This run uses the IHP SG13G2 PDK with a modified .lib file. The gates' delay, capacitance and power values were changed, so the results differ from those of the original IHP SG13G2. The other PDK files (.lef, .gds, wire RC) are unchanged.

### src/rtl/seg7_scan_if.sv
// Signal bundle between the stopwatch/display source and the seven-segment scan controller.
interface seg7_scan_if;
    logic        enable;
    logic [15:0] digits;
    logic [3:0]  dp_mask;
    logic        blank_en;
    logic        sel_a;
    logic        sel_b;
    logic        sel_en;
    logic [6:0]  seg;
    logic        dp;

    modport master (
        output enable, digits, dp_mask, blank_en,
        input  sel_a, sel_b, sel_en, seg, dp
    );

    modport slave (
        input  enable, digits, dp_mask, blank_en,
        output sel_a, sel_b, sel_en, seg, dp
    );
endinterface

### src/rtl/seg7_scan_ctrl.sv
// Four-digit seven-segment scan controller: per-digit refresh prescaler, frame-coherent
// nibble snapshot, leading-zero blanking and registered decoder/cathode drive.
module seg7_scan_ctrl #(
    parameter int REFRESH_DIV = 100000,
    parameter int GUARD       = 2
) (
    input  logic        clk,
    input  logic        rst,
    seg7_scan_if.slave  bus
);
    localparam int            PW     = (REFRESH_DIV > 2) ? $clog2(REFRESH_DIV) : 1;
    localparam logic [PW-1:0] PLAST  = PW'(REFRESH_DIV - 1);
    localparam logic [PW-1:0] PGUARD = PW'(GUARD);

    logic [PW-1:0] pcnt;
    logic [1:0]    idx;
    logic [15:0]   snap_d;
    logic [3:0]    snap_dp;
    logic          snap_bl;

    logic          tick;
    logic          load;
    logic [15:0]   cur_d;
    logic [3:0]    cur_dp;
    logic          cur_bl;
    logic [3:0]    nib;
    logic          blank;
    logic          lit;
    logic [6:0]    glyph;

    assign tick = (pcnt == PLAST);
    assign load = bus.enable && (idx == 2'd0) && (pcnt == '0);

    // Bypass the snapshot being loaded so the first slot of a frame already shows the new data.
    assign cur_d  = load ? bus.digits   : snap_d;
    assign cur_dp = load ? bus.dp_mask  : snap_dp;
    assign cur_bl = load ? bus.blank_en : snap_bl;
    assign nib    = cur_d[idx*4 +: 4];

    always_comb begin
        blank = 1'b0;
        if (cur_bl) begin
            case (idx)
                2'd3:    blank = (cur_d[15:12] == 4'h0);
                2'd2:    blank = (cur_d[15:8]  == 8'h00);
                2'd1:    blank = (cur_d[15:4]  == 12'h000);
                default: blank = 1'b0;
            endcase
        end
    end

    assign lit = bus.enable && (pcnt >= PGUARD) && !blank;

    always_comb begin
        glyph = 7'h7F;
        case (nib)
            4'h0: glyph = 7'h40;
            4'h1: glyph = 7'h79;
            4'h2: glyph = 7'h24;
            4'h3: glyph = 7'h30;
            4'h4: glyph = 7'h19;
            4'h5: glyph = 7'h12;
            4'h6: glyph = 7'h02;
            4'h7: glyph = 7'h78;
            4'h8: glyph = 7'h00;
            4'h9: glyph = 7'h10;
            4'hA: glyph = 7'h08;
            4'hB: glyph = 7'h03;
            4'hC: glyph = 7'h46;
            4'hD: glyph = 7'h21;
            4'hE: glyph = 7'h06;
            4'hF: glyph = 7'h0E;
            default: glyph = 7'h7F;
        endcase
    end

    always_ff @(posedge clk) begin
        if (rst) begin
            pcnt       <= '0;
            idx        <= 2'd0;
            snap_d     <= 16'h0000;
            snap_dp    <= 4'h0;
            snap_bl    <= 1'b0;
            bus.sel_a  <= 1'b0;
            bus.sel_b  <= 1'b0;
            bus.sel_en <= 1'b0;
            bus.seg    <= 7'h7F;
            bus.dp     <= 1'b1;
        end else begin
            if (bus.enable) begin
                pcnt <= tick ? '0 : pcnt + PW'(1);
                if (tick)
                    idx <= idx + 2'd1;
                if (load) begin
                    snap_d  <= bus.digits;
                    snap_dp <= bus.dp_mask;
                    snap_bl <= bus.blank_en;
                end
            end
            // idx only moves while enabled, so this also holds the select lines when frozen.
            bus.sel_a  <= idx[1];
            bus.sel_b  <= idx[0];
            bus.sel_en <= lit;
            bus.seg    <= lit ? glyph : 7'h7F;
            bus.dp     <= lit ? ~cur_dp[idx] : 1'b1;
        end
    end
endmodule
### src/flat_wrapper.sv
// flat-port wrapper written by rule: the top's interface ports become plain ports
module seg7_scan_ctrl_flat 
#(
    parameter int REFRESH_DIV = 100000,
    parameter int GUARD       = 2
)
  (clk, rst, bus_enable, bus_digits, bus_dp_mask, bus_blank_en, bus_sel_a, bus_sel_b, bus_sel_en, bus_seg, bus_dp);
  seg7_scan_if bus_i ();
  input  logic clk;
  input  logic rst;
  input wire logic [$bits(bus_i.enable)-1:0] bus_enable;
  input wire logic [$bits(bus_i.digits)-1:0] bus_digits;
  input wire logic [$bits(bus_i.dp_mask)-1:0] bus_dp_mask;
  input wire logic [$bits(bus_i.blank_en)-1:0] bus_blank_en;
  output wire logic [$bits(bus_i.sel_a)-1:0] bus_sel_a;
  output wire logic [$bits(bus_i.sel_b)-1:0] bus_sel_b;
  output wire logic [$bits(bus_i.sel_en)-1:0] bus_sel_en;
  output wire logic [$bits(bus_i.seg)-1:0] bus_seg;
  output wire logic [$bits(bus_i.dp)-1:0] bus_dp;
  assign bus_i.enable = bus_enable;
  assign bus_i.digits = bus_digits;
  assign bus_i.dp_mask = bus_dp_mask;
  assign bus_i.blank_en = bus_blank_en;
  assign bus_sel_a = bus_i.sel_a;
  assign bus_sel_b = bus_i.sel_b;
  assign bus_sel_en = bus_i.sel_en;
  assign bus_seg = bus_i.seg;
  assign bus_dp = bus_i.dp;
  seg7_scan_ctrl #(.REFRESH_DIV(REFRESH_DIV), .GUARD(GUARD)) u_core (.clk(clk), .rst(rst), .bus(bus_i));
endmodule
### config.mk
export PLATFORM = ihp-sg13g2
export DESIGN_NAME = seg7_scan_ctrl_flat
export DESIGN_NICKNAME = d
export VERILOG_FILES = /design/src/rtl/seg7_scan_if.sv /design/src/rtl/seg7_scan_ctrl.sv /design/src/flat_wrapper.sv
export SDC_FILE = /design/constraint.sdc
export NUM_CORES = 1
export LEC_CHECK = 0
export BUFFER_PORTS_ARGS = -buffer_cell sg13g2_buf_2
export CAP_MARGIN = 20
export CORE_ASPECT_RATIO = 0.7
export CORE_UTILIZATION = 52
export CTS_CLUSTER_SIZE = 4
export DETAILED_ROUTE_END_ITERATION = 8
export LIB_FILES = /design/modified/sg13g2_stdcell_typ_1p20V_25C.lib
export PLACE_DENSITY_LB_ADDON = 0.08
export SLEW_MARGIN = 10
export SYNTH_ARGS = -nofsm -noshare
export SYNTH_HDL_FRONTEND = slang
export SYNTH_SLANG_ARGS = --single-unit
### constraint.sdc
create_clock -name clk -period 2.95 [get_ports clk]
set_input_delay 0.295 -clock clk [delete_from_list [all_inputs] [get_ports clk]]
set_output_delay 0.295 -clock clk [all_outputs]
set_load 0.05 [all_outputs]
### ihp-sg13g2_excerpts/config.mk
# From ihp-sg13g2/config.mk (excerpt)
# The design's config.mk overrides what is set with ?=.
export DONT_USE_CELLS += \
sg13g2_lgcp_1 \
sg13g2_sighold \
sg13g2_slgcp_1 \
sg13g2_dfrbp_2
export MIN_ROUTING_LAYER    ?= Metal2
export MAX_ROUTING_LAYER    ?= Metal5
### ihp-sg13g2_excerpts/tech.lef
# From ihp-sg13g2/lef/sg13g2_tech.lef (excerpt)
LAYER Metal1
  TYPE ROUTING ;
  DIRECTION HORIZONTAL ;
  PITCH 0.42 ;
  WIDTH 0.16 ;
END Metal1
LAYER Metal2
  TYPE ROUTING ;
  DIRECTION VERTICAL ;
  PITCH 0.48 ;
  WIDTH 0.20 ;
END Metal2
LAYER Metal3
  TYPE ROUTING ;
  DIRECTION HORIZONTAL ;
  PITCH 0.42 ;
  WIDTH 0.20 ;
END Metal3
LAYER Metal4
  TYPE ROUTING ;
  DIRECTION VERTICAL ;
  PITCH 0.48 ;
  WIDTH 0.20 ;
END Metal4
LAYER Metal5
  TYPE ROUTING ;
  DIRECTION HORIZONTAL ;
  PITCH 0.42 ;
  WIDTH 0.20 ;
END Metal5
# From ihp-sg13g2/lef/sg13g2_stdcell.lef (excerpt)
SITE CoreSite
  CLASS CORE ;
  SIZE 0.48 BY 3.78 ;
END CoreSite
### ihp-sg13g2_excerpts/setRC.tcl
# From ihp-sg13g2/setRC.tcl (excerpt)
# Resistance in kohm and capacitance in pF, per um of wire. Final timing uses extracted values instead.
set_layer_rc -layer Metal2 -resistance 2.53519E-03 -capacitance 1.69121E-04
set_layer_rc -layer Metal3 -resistance 1.54329E-03 -capacitance 1.82832E-04
set_layer_rc -layer Metal4 -resistance 6.31424E-04 -capacitance 1.66454E-04
set_layer_rc -layer Metal5 -resistance 6.84051E-04 -capacitance 8.57431E-05
set_wire_rc -signal -resistance 2.07259E-03 -capacitance 1.73072E-04
set_wire_rc -clock -resistance 2.48603E-03 -capacitance 1.44812E-04
### ihp-sg13g2_excerpts/modified/cells.lib
/* Modified .lib (not the original IHP SG13G2 values) */
/* An excerpt, not the whole library; the values are the modified ones that the flow read. It holds,
   for a selection of cell families, the type with the most instances after synthesis. It also
   covers part of the worst setup path after layout. Some of that path's arcs have their delay
   table, with only the index points near the path's slews and loads. Where several tables fit an
   arc's edges, the slowest sets its delay; tables that set no delay on this path are left out. The
   other tables are samples, cut to their first index points. Everything else is left out. */
/* /design/modified/sg13g2_stdcell_typ_1p20V_25C.lib (modified) */
library (sg13g2_stdcell_typ_1p20V_25C) {
  delay_model : table_lookup;
  capacitive_load_unit (1,pf);
  leakage_power_unit : "1pW";
  time_unit : "1ns";
  voltage_unit : "1V";
  input_threshold_pct_fall : 50;
  input_threshold_pct_rise : 50;
  nom_voltage : 1.2;
  output_threshold_pct_fall : 50;
  output_threshold_pct_rise : 50;
  slew_lower_threshold_pct_fall : 20;
  slew_lower_threshold_pct_rise : 20;
  slew_upper_threshold_pct_fall : 80;
  slew_upper_threshold_pct_rise : 80;
  power_lut_template (POWER_7x7ds1) {
    variable_1 : input_transition_time;
    variable_2 : total_output_net_capacitance;
  }
  lu_table_template (TIMING_DELAY_7x7ds1) {
    variable_1 : input_net_transition;
    variable_2 : total_output_net_capacitance;
  }
  power_lut_template (passive_POWER_7x1ds1) {
    variable_1 : input_transition_time;
  }
  cell (sg13g2_a21oi_1) {
    area : 9.072;
    cell_leakage_power : 68.6862;
    pin (Y) {
      direction : "output";
      function : "!((A1*A2)+B1)";
      timing () {
        related_pin : "A2";
        timing_sense : negative_unate;
        timing_type : combinational;
        cell_fall (TIMING_DELAY_7x7ds1) {
          index_1 ("0.0186, 0.0966, 0.174");
          index_2 ("0.001, 0.0234");
          values ( \
            "0.0489736, 0.154832", \
            "0.0812282, 0.196653", \
            "0.102431, 0.232874" \
          );
        }
      }
    }
    pin (A1) {
      direction : "input";
      capacitance : 0.00244128;
    }
    pin (A2) {
      direction : "input";
      capacitance : 0.00247009;
    }
    pin (B1) {
      direction : "input";
      capacitance : 0.00233141;
    }
  }
  cell (sg13g2_and3_2) {
    area : 12.7008;
    pin (X) {
      direction : "output";
      function : "(A*B*C)";
      timing () {
        related_pin : "B";
        timing_sense : positive_unate;
        timing_type : combinational;
        cell_rise (TIMING_DELAY_7x7ds1) {
          index_1 ("0.0966, 0.174, 0.3294");
          index_2 ("0.0468, 0.078, 0.1296");
          values ( \
            "0.344962, 0.409517, 0.512924", \
            "0.383823, 0.448652, 0.552089", \
            "0.446411, 0.511691, 0.615576" \
          );
        }
      }
    }
    pin (A) {
      direction : "input";
      capacitance : 0.00283545;
    }
    pin (B) {
      direction : "input";
      capacitance : 0.0028016;
    }
    pin (C) {
      direction : "input";
      capacitance : 0.0028059;
    }
  }
  cell (sg13g2_and4_1) {
    area : 14.5152;
    cell_leakage_power : 63.8018;
    pin (X) {
      direction : "output";
      function : "(A*B*C*D)";
    }
    pin (A) {
      direction : "input";
      capacitance : 0.00263044;
    }
    pin (B) {
      direction : "input";
      capacitance : 0.00277033;
    }
    pin (C) {
      direction : "input";
      capacitance : 0.00276522;
    }
    pin (D) {
      direction : "input";
      capacitance : 0.00277406;
    }
  }
  cell (sg13g2_buf_1) {
    area : 7.2576;
    cell_leakage_power : 68.3965;
    pin (X) {
      direction : "output";
      function : "A";
    }
    pin (A) {
      direction : "input";
      capacitance : 0.00201442;
    }
  }
  cell (sg13g2_buf_2) {
    area : 9.072;
    pin (X) {
      direction : "output";
      function : "A";
      timing () {
        related_pin : "A";
        timing_sense : positive_unate;
        timing_type : combinational;
        cell_fall (TIMING_DELAY_7x7ds1) {
          index_1 ("0.174, 0.3294");
          index_2 ("0.001, 0.0468, 0.078");
          values ( \
            "0.216916, 0.332774, 0.396097", \
            "0.277153, 0.401527, 0.464747" \
          );
        }
      }
    }
    pin (A) {
      direction : "input";
      capacitance : 0.00233114;
    }
  }
  cell (sg13g2_dfrbpq_1) {
    area : 48.9888;
    cell_leakage_power : 285.889;
    pin (Q) {
      direction : "output";
      function : "IQ";
      timing () {
        related_pin : "CLK";
        timing_sense : non_unate;
        timing_type : rising_edge;
        cell_fall (TIMING_DELAY_7x7ds1) {
          index_1 ("0.0186, 0.0966, 0.174");
          index_2 ("0.001, 0.0234, 0.039");
          values ( \
            "0.253027, 0.342954, 0.399719", \
            "0.314706, 0.404839, 0.461829", \
            "0.35617, 0.446255, 0.503183" \
          );
        }
      }
    }
    pin (CLK) {
      direction : "input";
      capacitance : 0.00252041;
      internal_power () {
        rise_power (passive_POWER_7x1ds1) {
          index_1 ("0.0186, 0.0966");
          values ( \
            "0.00983165, 0.00948784" \
          );
        }
      }
    }
    pin (D) {
      direction : "input";
      capacitance : 0.00129185;
    }
    pin (RESET_B) {
      direction : "input";
      capacitance : 0.00462886;
    }
    ff (IQ,IQN) {
      clear : "RESET_B'";
      clocked_on : "CLK";
      next_state : "D";
    }
  }
  cell (sg13g2_inv_1) {
    area : 5.4432;
    cell_leakage_power : 39.062;
    pin (Y) {
      direction : "output";
      function : "!(A)";
      timing () {
        related_pin : "A";
        timing_sense : negative_unate;
        timing_type : combinational;
        cell_rise (TIMING_DELAY_7x7ds1) {
          index_1 ("0.0186, 0.0966");
          index_2 ("0.001, 0.0234");
          values ( \
            "0.0382503, 0.157908", \
            "0.0740901, 0.236925" \
          );
        }
      }
    }
    pin (A) {
      direction : "input";
      capacitance : 0.00278143;
    }
  }
  cell (sg13g2_mux2_1) {
    area : 18.144;
    cell_leakage_power : 91.1454;
    pin (X) {
      direction : "output";
      function : "(!S*A0)+(S*A1)";
      timing () {
        related_pin : "S";
        timing_sense : negative_unate;
        timing_type : combinational;
        when : "(A0 * !A1)";
        cell_fall (TIMING_DELAY_7x7ds1) {
          index_1 ("0.0966, 0.174, 0.3294");
          index_2 ("0.001, 0.0234");
          values ( \
            "0.242509, 0.335576", \
            "0.272505, 0.365406", \
            "0.315533, 0.408566" \
          );
        }
      }
      internal_power () {
        related_pin : "S";
        rise_power (POWER_7x7ds1) {
          index_1 ("0.0186, 0.0966, 0.174");
          index_2 ("0.001, 0.0234, 0.039");
          values ( \
            "0.00943984, 0.00983566, 0.00986426", \
            "0.00934485, 0.0097206, 0.00978134", \
            "0.0093124, 0.00961452, 0.00967858" \
          );
        }
      }
    }
    pin (A0) {
      direction : "input";
      capacitance : 0.00264152;
    }
    pin (A1) {
      direction : "input";
      capacitance : 0.00274038;
    }
    pin (S) {
      direction : "input";
      capacitance : 0.00479779;
    }
  }
  cell (sg13g2_nand2_1) {
    area : 7.2576;
    cell_leakage_power : 35.7481;
    pin (Y) {
      direction : "output";
      function : "!(A*B)";
      timing () {
        related_pin : "A";
        timing_sense : negative_unate;
        timing_type : combinational;
        cell_rise (TIMING_DELAY_7x7ds1) {
          index_1 ("0.0186, 0.0966");
          index_2 ("0.001, 0.0234");
          values ( \
            "0.0229452, 0.0877289", \
            "0.0441427, 0.130808" \
          );
        }
      }
      internal_power () {
        related_pin : "B";
        rise_power (POWER_7x7ds1) {
          index_1 ("0.0186, 0.0966, 0.174");
          index_2 ("0.001, 0.0234");
          values ( \
            "0.0013427, 0.00144426", \
            "0.0012377, 0.00135056", \
            "0.00131778, 0.00130811" \
          );
        }
      }
    }
    pin (A) {
      direction : "input";
      capacitance : 0.0024819;
    }
    pin (B) {
      direction : "input";
      capacitance : 0.00256118;
    }
  }
  cell (sg13g2_nor2_1) {
    area : 7.2576;
    cell_leakage_power : 48.9249;
    pin (Y) {
      direction : "output";
      function : "!(A+B)";
    }
    pin (A) {
      direction : "input";
      capacitance : 0.00294946;
    }
    pin (B) {
      direction : "input";
      capacitance : 0.00283149;
    }
  }
  cell (sg13g2_nor4_2) {
    area : 21.7728;
    pin (Y) {
      direction : "output";
      function : "!(A+B+C+D)";
      timing () {
        related_pin : "A";
        timing_sense : negative_unate;
        timing_type : combinational;
        cell_rise (TIMING_DELAY_7x7ds1) {
          index_1 ("0.0186, 0.0966, 0.174, 0.3294");
          index_2 ("0.001, 0.0468");
          values ( \
            "0.154574, 0.536698", \
            "0.189957, 0.572847", \
            "0.213106, 0.599999", \
            "0.244552, 0.647704" \
          );
        }
      }
    }
    pin (A) {
      direction : "input";
      capacitance : 0.00558611;
    }
    pin (B) {
      direction : "input";
      capacitance : 0.00554565;
    }
    pin (C) {
      direction : "input";
      capacitance : 0.0055019;
    }
    pin (D) {
      direction : "input";
      capacitance : 0.00536795;
    }
  }
  cell (sg13g2_o21ai_1) {
    area : 9.072;
    cell_leakage_power : 78.5168;
    pin (Y) {
      direction : "output";
      function : "!((A1+A2)*B1)";
      timing () {
        related_pin : "B1";
        timing_sense : negative_unate;
        timing_type : combinational;
        when : "(!A1 * A2)";
        cell_rise (TIMING_DELAY_7x7ds1) {
          index_1 ("0.0186, 0.0966");
          index_2 ("0.001, 0.0234, 0.039");
          values ( \
            "0.027784, 0.110095, 0.16552", \
            "0.0529915, 0.156091, 0.212722" \
          );
        }
      }
    }
    pin (A1) {
      direction : "input";
      capacitance : 0.00414701;
    }
    pin (A2) {
      direction : "input";
      capacitance : 0.00410894;
    }
    pin (B1) {
      direction : "input";
      capacitance : 0.00394784;
    }
  }
  cell (sg13g2_or2_1) {
    area : 9.072;
    cell_leakage_power : 80.4265;
    pin (X) {
      direction : "output";
      function : "(A+B)";
      timing () {
        related_pin : "A";
        timing_sense : positive_unate;
        timing_type : combinational;
        cell_rise (TIMING_DELAY_7x7ds1) {
          index_1 ("0.0186, 0.0966");
          index_2 ("0.001, 0.0234");
          values ( \
            "0.059185, 0.128458", \
            "0.0982069, 0.168029" \
          );
        }
      }
    }
    pin (A) {
      direction : "input";
      capacitance : 0.00244406;
    }
    pin (B) {
      direction : "input";
      capacitance : 0.00227415;
    }
  }
  cell (sg13g2_tiehi) {
    area : 7.2576;
    cell_leakage_power : 26.7104;
    pin (L_HI) {
      direction : "output";
      function : "1";
    }
  }
  cell (sg13g2_xor2_1) {
    area : 14.5152;
    cell_leakage_power : 77.6231;
    pin (X) {
      direction : "output";
      function : "(A^B)";
      timing () {
        related_pin : "A";
        timing_sense : non_unate;
        timing_type : combinational;
        cell_rise (TIMING_DELAY_7x7ds1) {
          index_1 ("0.0186, 0.0966, 0.174");
          index_2 ("0.001, 0.0234, 0.039");
          values ( \
            "0.0927874, 0.301254, 0.444032", \
            "0.137997, 0.353552, 0.496795", \
            "0.165663, 0.397575, 0.542017" \
          );
        }
      }
    }
    pin (A) {
      direction : "input";
      capacitance : 0.0063198;
    }
    pin (B) {
      direction : "input";
      capacitance : 0.00564917;
    }
  }
}
Results with the modified .lib:
* Word level (Yosys, flattened, before mapping) *
Memories as Yosys holds them, arrays and structs flattened. A register that Yosys moved wholly into a read port is not among the register bits.
Index checks and enable logic that the tools add are counted.

operators by class
  add/subtract/negate cells = 2
  order comparisons = 2
  equal/unequal tests = 4
  shift-type cells = 1
  mux-type cells = 8
  bitwise logic cells = 2
  reductions and logical operators = 12

operators by type and width
  cell                   number
  $add 17x1->17 const B  1
  $eq 17x17->1 const B   1
  $ge 17x2->1 const B    1
  $logic_not 17->1       1
  $mux 17                1
  $mux 16                1
  $shiftx 16x5->4        1
  $logic_not 12->1       1
  $logic_not 8->1        1
  $eq 2x2->1 const B     2
  $logic_and 1x1->1      4
  $logic_not 4->1        1
  $mux 4                 1
  $lt 2x3->1 const B     1
  $mux 1                 3
  $pmux 1 s3             1
  $add 2x1->2 const B    1
  $bmux 1 s2             1
  $eq 2x1->1 const B     1
  $logic_not 2->1        1
  $not 1->1              2
  $reduce_and 2->1       1
  $reduce_or 2->1        1
  $logic_not 1->1        1

storage, ports and cells
  register bits = 44
  memory bits (read-only) = 112
  bits of input ports = 24
  logic and storage cells = 41
  memories kept = 1

memories
  memory            words  bits a word  rd ports  clocked after Yosys merged registers in  wr ports  line                  source
  (name not given)  16     7            1         1                                        0         seg7_scan_ctrl.sv:56  case (nib)

* Depth between registers and ports, before layout *
  depth after elaboration = 11
  depth in mapped cells = 12
  gate-level depth less buffers = 8

* Least setup slack after synthesis *
Ideal clock, no wire load.

  path kind = reg-to-reg
  from = register u_core.pcnt[9]
  to = register u_core.bus.seg[5] (netlist name)
  setup time = 214 ps
  arrival time = 2574 ps
  setup slack = 162 ps
  cell stages (with the launch flop) = 12
  buffers on the path = 3
  clock period less this slack = 2788 ps
  cell sequence = dfrbpq_1 -> or4_1 -> nor4_2 -> and3_1 -> buf_8 -> buf_16 -> mux2_1 -> mux4_1 -> buf_8 -> o21ai_1 -> a21o_1 -> nand3_1

between the ends
  longest elaborated chain between the ends = 10
  elaborated cells between the ends (all ways) = 16
  those cells by class = order compare (1); shift (1); mux (4); bitwise (1); reduce/logical (9)

RTL lines
  what                                      line                  source
  start: declaration                        seg7_scan_ctrl.sv:15  logic [PW-1:0] pcnt;
  start signal: assignment                  seg7_scan_ctrl.sv:91  pcnt <= tick ? '0 : pcnt + PW'(1);
  $logic_not 17->1                          seg7_scan_ctrl.sv:32  assign load = bus.enable && (idx == 2'd0) && (pcnt == '0);
  $logic_and 1x1->1                         seg7_scan_ctrl.sv:32
  $mux 16                                   -
  $logic_not 12->1 (tied with other cells)  seg7_scan_ctrl.sv:46  2'd1: blank = (cur_d[15:4] == 12'h000);
  $pmux 1 s3                                seg7_scan_ctrl.sv:43  case (idx)
  $mux 1                                    seg7_scan_ctrl.sv:42  if (cur_bl) begin
  $logic_not 1->1                           seg7_scan_ctrl.sv:52  assign lit = bus.enable && (pcnt >= PGUARD) && !blank;
  $logic_and 1x1->1                         seg7_scan_ctrl.sv:52
  $not 1->1 (no line)                       -
  $reduce_or 2->1 (no line)                 -

Parallel ways exist; a longest one is shown, timed or not.
A chain may end at the register's enable or synchronous reset.

* Worst setup path after layout *
  from = register u_core.pcnt[11]
  to = register u_core.bus.seg[1] (netlist name)

between the ends
  longest elaborated chain between the ends = 10
  elaborated cells between the ends (all ways) = 16
  those cells by class = order compare (1); shift (1); mux (4); bitwise (1); reduce/logical (9)

RTL lines
  what                                      line
  $logic_not 17->1                          seg7_scan_ctrl.sv:32
  $logic_and 1x1->1                         seg7_scan_ctrl.sv:32
  $mux 16                                   -
  $logic_not 12->1 (tied with other cells)  seg7_scan_ctrl.sv:46
  $pmux 1 s3                                seg7_scan_ctrl.sv:43
  $mux 1                                    seg7_scan_ctrl.sv:42
  $logic_not 1->1                           seg7_scan_ctrl.sv:52
  $logic_and 1x1->1                         seg7_scan_ctrl.sv:52
  $not 1->1 (no line)                       -
  $reduce_or 2->1 (no line)                 -

Parallel ways exist; a longest one is shown, timed or not.

* Use of the excerpt's cells after synthesis *
instances and area
  cell type         number  area (um2)
  dfrbpq_1          51      2498.4
  nand2_1           32      232.2
  nor2_1            24      174.2
  a21oi_1           20      181.4
  xor2_1            12      174.2
  mux2_1            11      199.6
  and4_1            7       101.6
  buf_1             7       50.8
  inv_1             7       38.1
  or2_1             6       54.4
  o21ai_1           3       27.2
  buf_2             2       18.1
  nor4_2            1       21.8
  tiehi             1       7.3
  other types (19)  77      1088.6
  all cells         261     4868.0

* Worst setup path after layout, arc by arc *
Loads are pin plus wire capacitance. Wire resistance can move a delay away from a plain table lookup.

launch
  path kind = reg-to-reg
  launch clock arrival = 0.4472 ns

arcs
  cell type  arc       transitions   input wire delay (ns)  input slew (ns)  load capacitance (pF)  arc delay (ns)  output arrival (ns)
  dfrbpq_1   CLK -> Q  rise -> fall  0.0000                 0.0829           0.0192                 0.3771          0.8242
  nor4_2     A -> Y    fall -> rise  0.0001                 0.1094           0.0111                 0.2780          1.1024
  and2_1     A -> X    rise -> rise  0.0002                 0.2182           0.0137                 0.2393          1.3418
  and3_2     B -> X    rise -> rise  0.0001                 0.0999           0.0506                 0.3537          1.6957
  mux2_1     S -> X    rise -> fall  0.0007                 0.1746           0.0079                 0.3014          1.9978
  mux4_1     A1 -> X   fall -> fall  0.0001                 0.0678           0.0301                 0.3911          2.3889
  buf_2      A -> X    fall -> fall  0.0006                 0.1780           0.0260                 0.2815          2.6711
  mux2_1     S -> X    fall -> rise  0.0002                 0.0992           0.0033                 0.2209          2.8921
  a21oi_1    A2 -> Y   rise -> fall  0.0000                 0.0500           0.0046                 0.0798          2.9719
  o21ai_1    B1 -> Y   fall -> rise  0.0000                 0.0914           0.0018                 0.0548          3.0268

end of the path
  arrival time = 3.0268 ns
  required time = 3.1950 ns
  setup slack = 0.1683 ns

Results with the modified .lib:
==> results.py <==
metrics = {
    "cts": {
        "cts_tree": "built",
        "cts_sinks": 51,
        "clk_latency_ns": 0.45,
        "cts.path.max_buffers": 2,
        "cts_max_level": 3,
        "ctsHoldBuffers": 0,
        "cts_buffers": 9,
        "cts-root-buf": "buf_4",
        "clk_pin_slew_ns": 0.09,
    },
    "pwr": {
        "internal-power_w": 0.00102,
        "peakVddDrop_mv": 2.36,
        "power_density_nw_per_um2": 216,
        "p_clk_share_pct": 19.9,
        "p_sw_share_pct": 18.0,
        "power_leakage_nw": 114,
        "power.switching_w": 0.000223,
        "p_comb_share_pct": 11.7,
        "pwr-share-seq_pct": 68.3,
    },
    "worst_setup_path": {
        "worstReg2RegEnd": "u_core.bus.seg[1]",
        "critPathCaptureType": "register",
        "rrSetupSlack_ns": 0.17,
        "critPathMostFrequentCell": "mux2_1",
        "cp.required_ns": 3.20,
        "critPathArrivalTime_ns": 3.03,
        "ff2ff_path_depth": 9,
        "max_stage_delay_ns": 0.39,
        "critPathKind": "reg -> reg",
        "cp_slowest_cell": "mux4_1",
        "setup.worst_path.start_class": "register",
        "cp_max_fo": 8,
        "r2r-start": "u_core.pcnt[11]",
        "worstPathCellList": "nor4_2 -> and2_1 -> and3_2 -> mux2_1 -> mux4_1 -> buf_2 -> mux2_1 -> a21oi_1 -> o21ai_1",
        "critPathLaunch": "u_core.pcnt[11]",
    },
    "floorplanning": {
        "core-area_sq_um": 9140,
        "fp.dieW_um": 151,
        "start_util_pct": 53.2,
        "die_area_sq_um": 17500,
        "n_tap_cell": 0,
        "die_h_um": 116,
        "ios": 35,
        "rows": 21,
    },
    "worst_hold_path": {
        "worst_hold_path.endpoint": "u_core.snap_dp[3]",
        "hp-start": "bus_dp_mask[3]",
        "hold_depth": 3,
        "worstHoldPathType": "in -> reg",
    },
    "global_route": {
        "overflow": 0,
        "grt_pass1_vias": 2073,
        "grt_util_all_layers_pct": 6.26,
        "grt_pass1_wl_mm": 12.3,
        "grt_max_degree": 9,
        "antenna_found_initial": 0,
    },
    "sta": {
        "setup_viol": 0,
        "post-route-period-util_pct": 94.3,
        "max_clock_freq_mhz": 359,
        "tightest_slew_ns": 0.570,
        "drv_fanout": 0,
        "skew_ns": 0.00946,
        "rsz0062_at_grt": "yes",
        "finalHoldViolCount": 0,
        "max-slew-margin-rel_pct": 77.3,
        "drv_slew": 0,
        "fin_ws_ns": 0.168,
        "period_needed_ns": 2.78,
    },
    "cells_and_area": {
        "final.fill_count": 470,
        "area_growth_pct": 17.7,
        "nets": 392,
        "num_antenna_cells": 0,
        "drive_gt1_share_pct": 13.7,
        "utilization_pct": 62.6,
    },
    "synth": {
        "synth_common_cells": "51 x dfrbpq_1, 32 x nand2_1, 24 x nor2_1",
        "yosys_warnings": 1,
        "synthFlopType": "dfrbpq_1",
        "synth_top_area_share_pct": 51.3,
        "synth_area_sq_um": 4870,
        "synthTopCellsByArea": "dfrbpq_1 51%, mux4_1 5.5%, nand2_1 4.8%",
        "ys_seq_area_share_pct": 51.3,
        "synth_top_area_cell": "dfrbpq_1",
        "synth_cells": 261,
        "syn_avg_cell_area_sq_um": 18.7,
        "yosysMostFrequentCell": "dfrbpq_1",
        "synth_seq_cells": 51,
        "synth_cell_type_count": 33,
    },
    "placed_design": {
        "gp_congestion": 0.487,
        "port_buffers": 34,
        "hpwl_mm": 6.07,
        "dp_worst_setup_slack_ns": -0.00809,
    },
    "route": {
        "vias": 1989,
        "dr.first_iter.drc_count": 59,
        "dr.pass1.iters": 4,
        "wl_per_cell_um": 20.8,
        "drc": 0,
        "wl_metal4_um": 194,
        "routed_wl_mm": 7.73,
        "postRouteAntennaNets": 0,
        "drt-metal2-wl_mm": 3.69,
        "via_per_inst": 5.36,
        "dr_wl_metal3_mm": 3.84,
    },
    "job": {
        "max_cap_viol_count": 0,
    },
    "status": {
        "status": "finished clean",
    },
}
[what timing repair did]
action,CTS,global route
setup buffers,0,5
setup endpoints to repair,4,9
gates resized for setup,1,5
[placed cells by master (no fill, tap or decap), drive strengths merged]
cell type / netlist / final
nor3: 3 / 3
or3: 3 / 3
xor2: 12 / 12
nand3: 11 / 11
nand4: 2 / 2
a21o: 5 / 5
and2: 2 / 2
tiehi: 1 / 51
nor2: 24 / 24
nand2: 32 / 32
inv: 7 / 12
nor2b: 13 / 13
and4: 7 / 7
mux2: 11 / 11
or4: 1 / 1
nor4: 6 / 6
dfrbpq: 51 / 51
nand2b: 7 / 7
o21ai: 3 / 3
buf: 13 / 68
a22oi: 1 / 1
nand3b: 1 / 1
xnor2: 7 / 7
and3: 5 / 5
mux4: 7 / 7
or2: 6 / 6
a21oi: 20 / 20
[layer usage]
metal   part of all wire, %  vias up  track usage [%]
Metal5                    0        -                0
Metal4                  2.5        0                0
Metal3                   50       33             11.7
Metal2                   48      850             13.5
Metal1                    -     1106                -
[area by class of cell]
class,count,area (sq um),area share (%)
Tie cell,51,370,6.46
Multi-Input combinational cell,189,2170,37.9
Clock inverter,5,27.2,0.475
Timing Repair Buffer,59,494,8.62
Clock buffer,9,131,2.28
Inverter,7,38.1,0.665
Sequential cell,51,2500,43.6
[state kept, by name, summed over array words and instances, names as in the netlist]
name,cells
u_core.pcnt,17
u_core.snap_d,16
u_core.bus.seg,7
u_core.snap_dp,4
u_core.idx,2
u_core.bus.dp,1
u_core.bus.sel_a,1
u_core.bus.sel_b,1
u_core.bus.sel_en,1
u_core.snap_bl,1
[power groups by stage]
| stage | Combinational (W) | Clock [W] | Sequential [W] |
|---|---|---|---|
| 2_1_floorplan | 0.000110 | 0 | 0.000868 |
| 3_3_place_gp | 0.000138 | 0 | 0.000867 |
| 3_5_place_dp | 0.000139 | 0 | 0.000868 |
| 4_1_cts | 0.000140 | 0.000263 | 0.000846 |
| 5_1_grt | 0.000162 | 0.000287 | 0.000847 |
| 6_report | 0.000146 | 0.000247 | 0.000847 |
[worst max-delay path by stage]
stage	depth (start not counted)	slack, ns	to
after floorplan	11	0.16	u_core.bus.seg[5]
after global placement	9	0.09	u_core.bus.seg[1]
after detailed placement	9	-0.008	u_core.bus.seg[1]
after CTS	9	0.01	u_core.bus.seg[1]
after global routing	9	-0.003	u_core.bus.seg[1]
final	9	0.17	u_core.bus.seg[1]
[kinds of logic after synthesis]
logic type | after synthesis | synth area share [%]
compound gates | 29 | 5.81
xor+xnor | 19 | 5.67
buf+inv | 20 | 4.40
flops | 51 | 51.3
mux | 18 | 9.58
other cells | 1 | 0.149
simple gates | 123 | 23.1
[through the flow]
step	cells	TNS [ns]	total power, W	hold WS [ns]	cell area, sq um
final	371	0	0.00124	0.0823	5730
after global routing	371	-0.00329	0.00130	0.0176	5730
after CTS	366	0	0.00125	0.0428	5670
after detailed placement	352	-0.00809	0.00101	0.433	5510
after global placement	352	0	0.00101	0.434	5510
after floorplan	311	0	0.000979	0.406	5230
[worst max-delay path, delay by kind of cell, from the launching register on]
kind,cells,cell delay [ns]
compound gates,2,0.13
buf+inv,1,0.28
flops,1,0.38
mux,3,0.91
simple gates,3,0.87
Note: power is estimated with default switching activity, not from simulation.
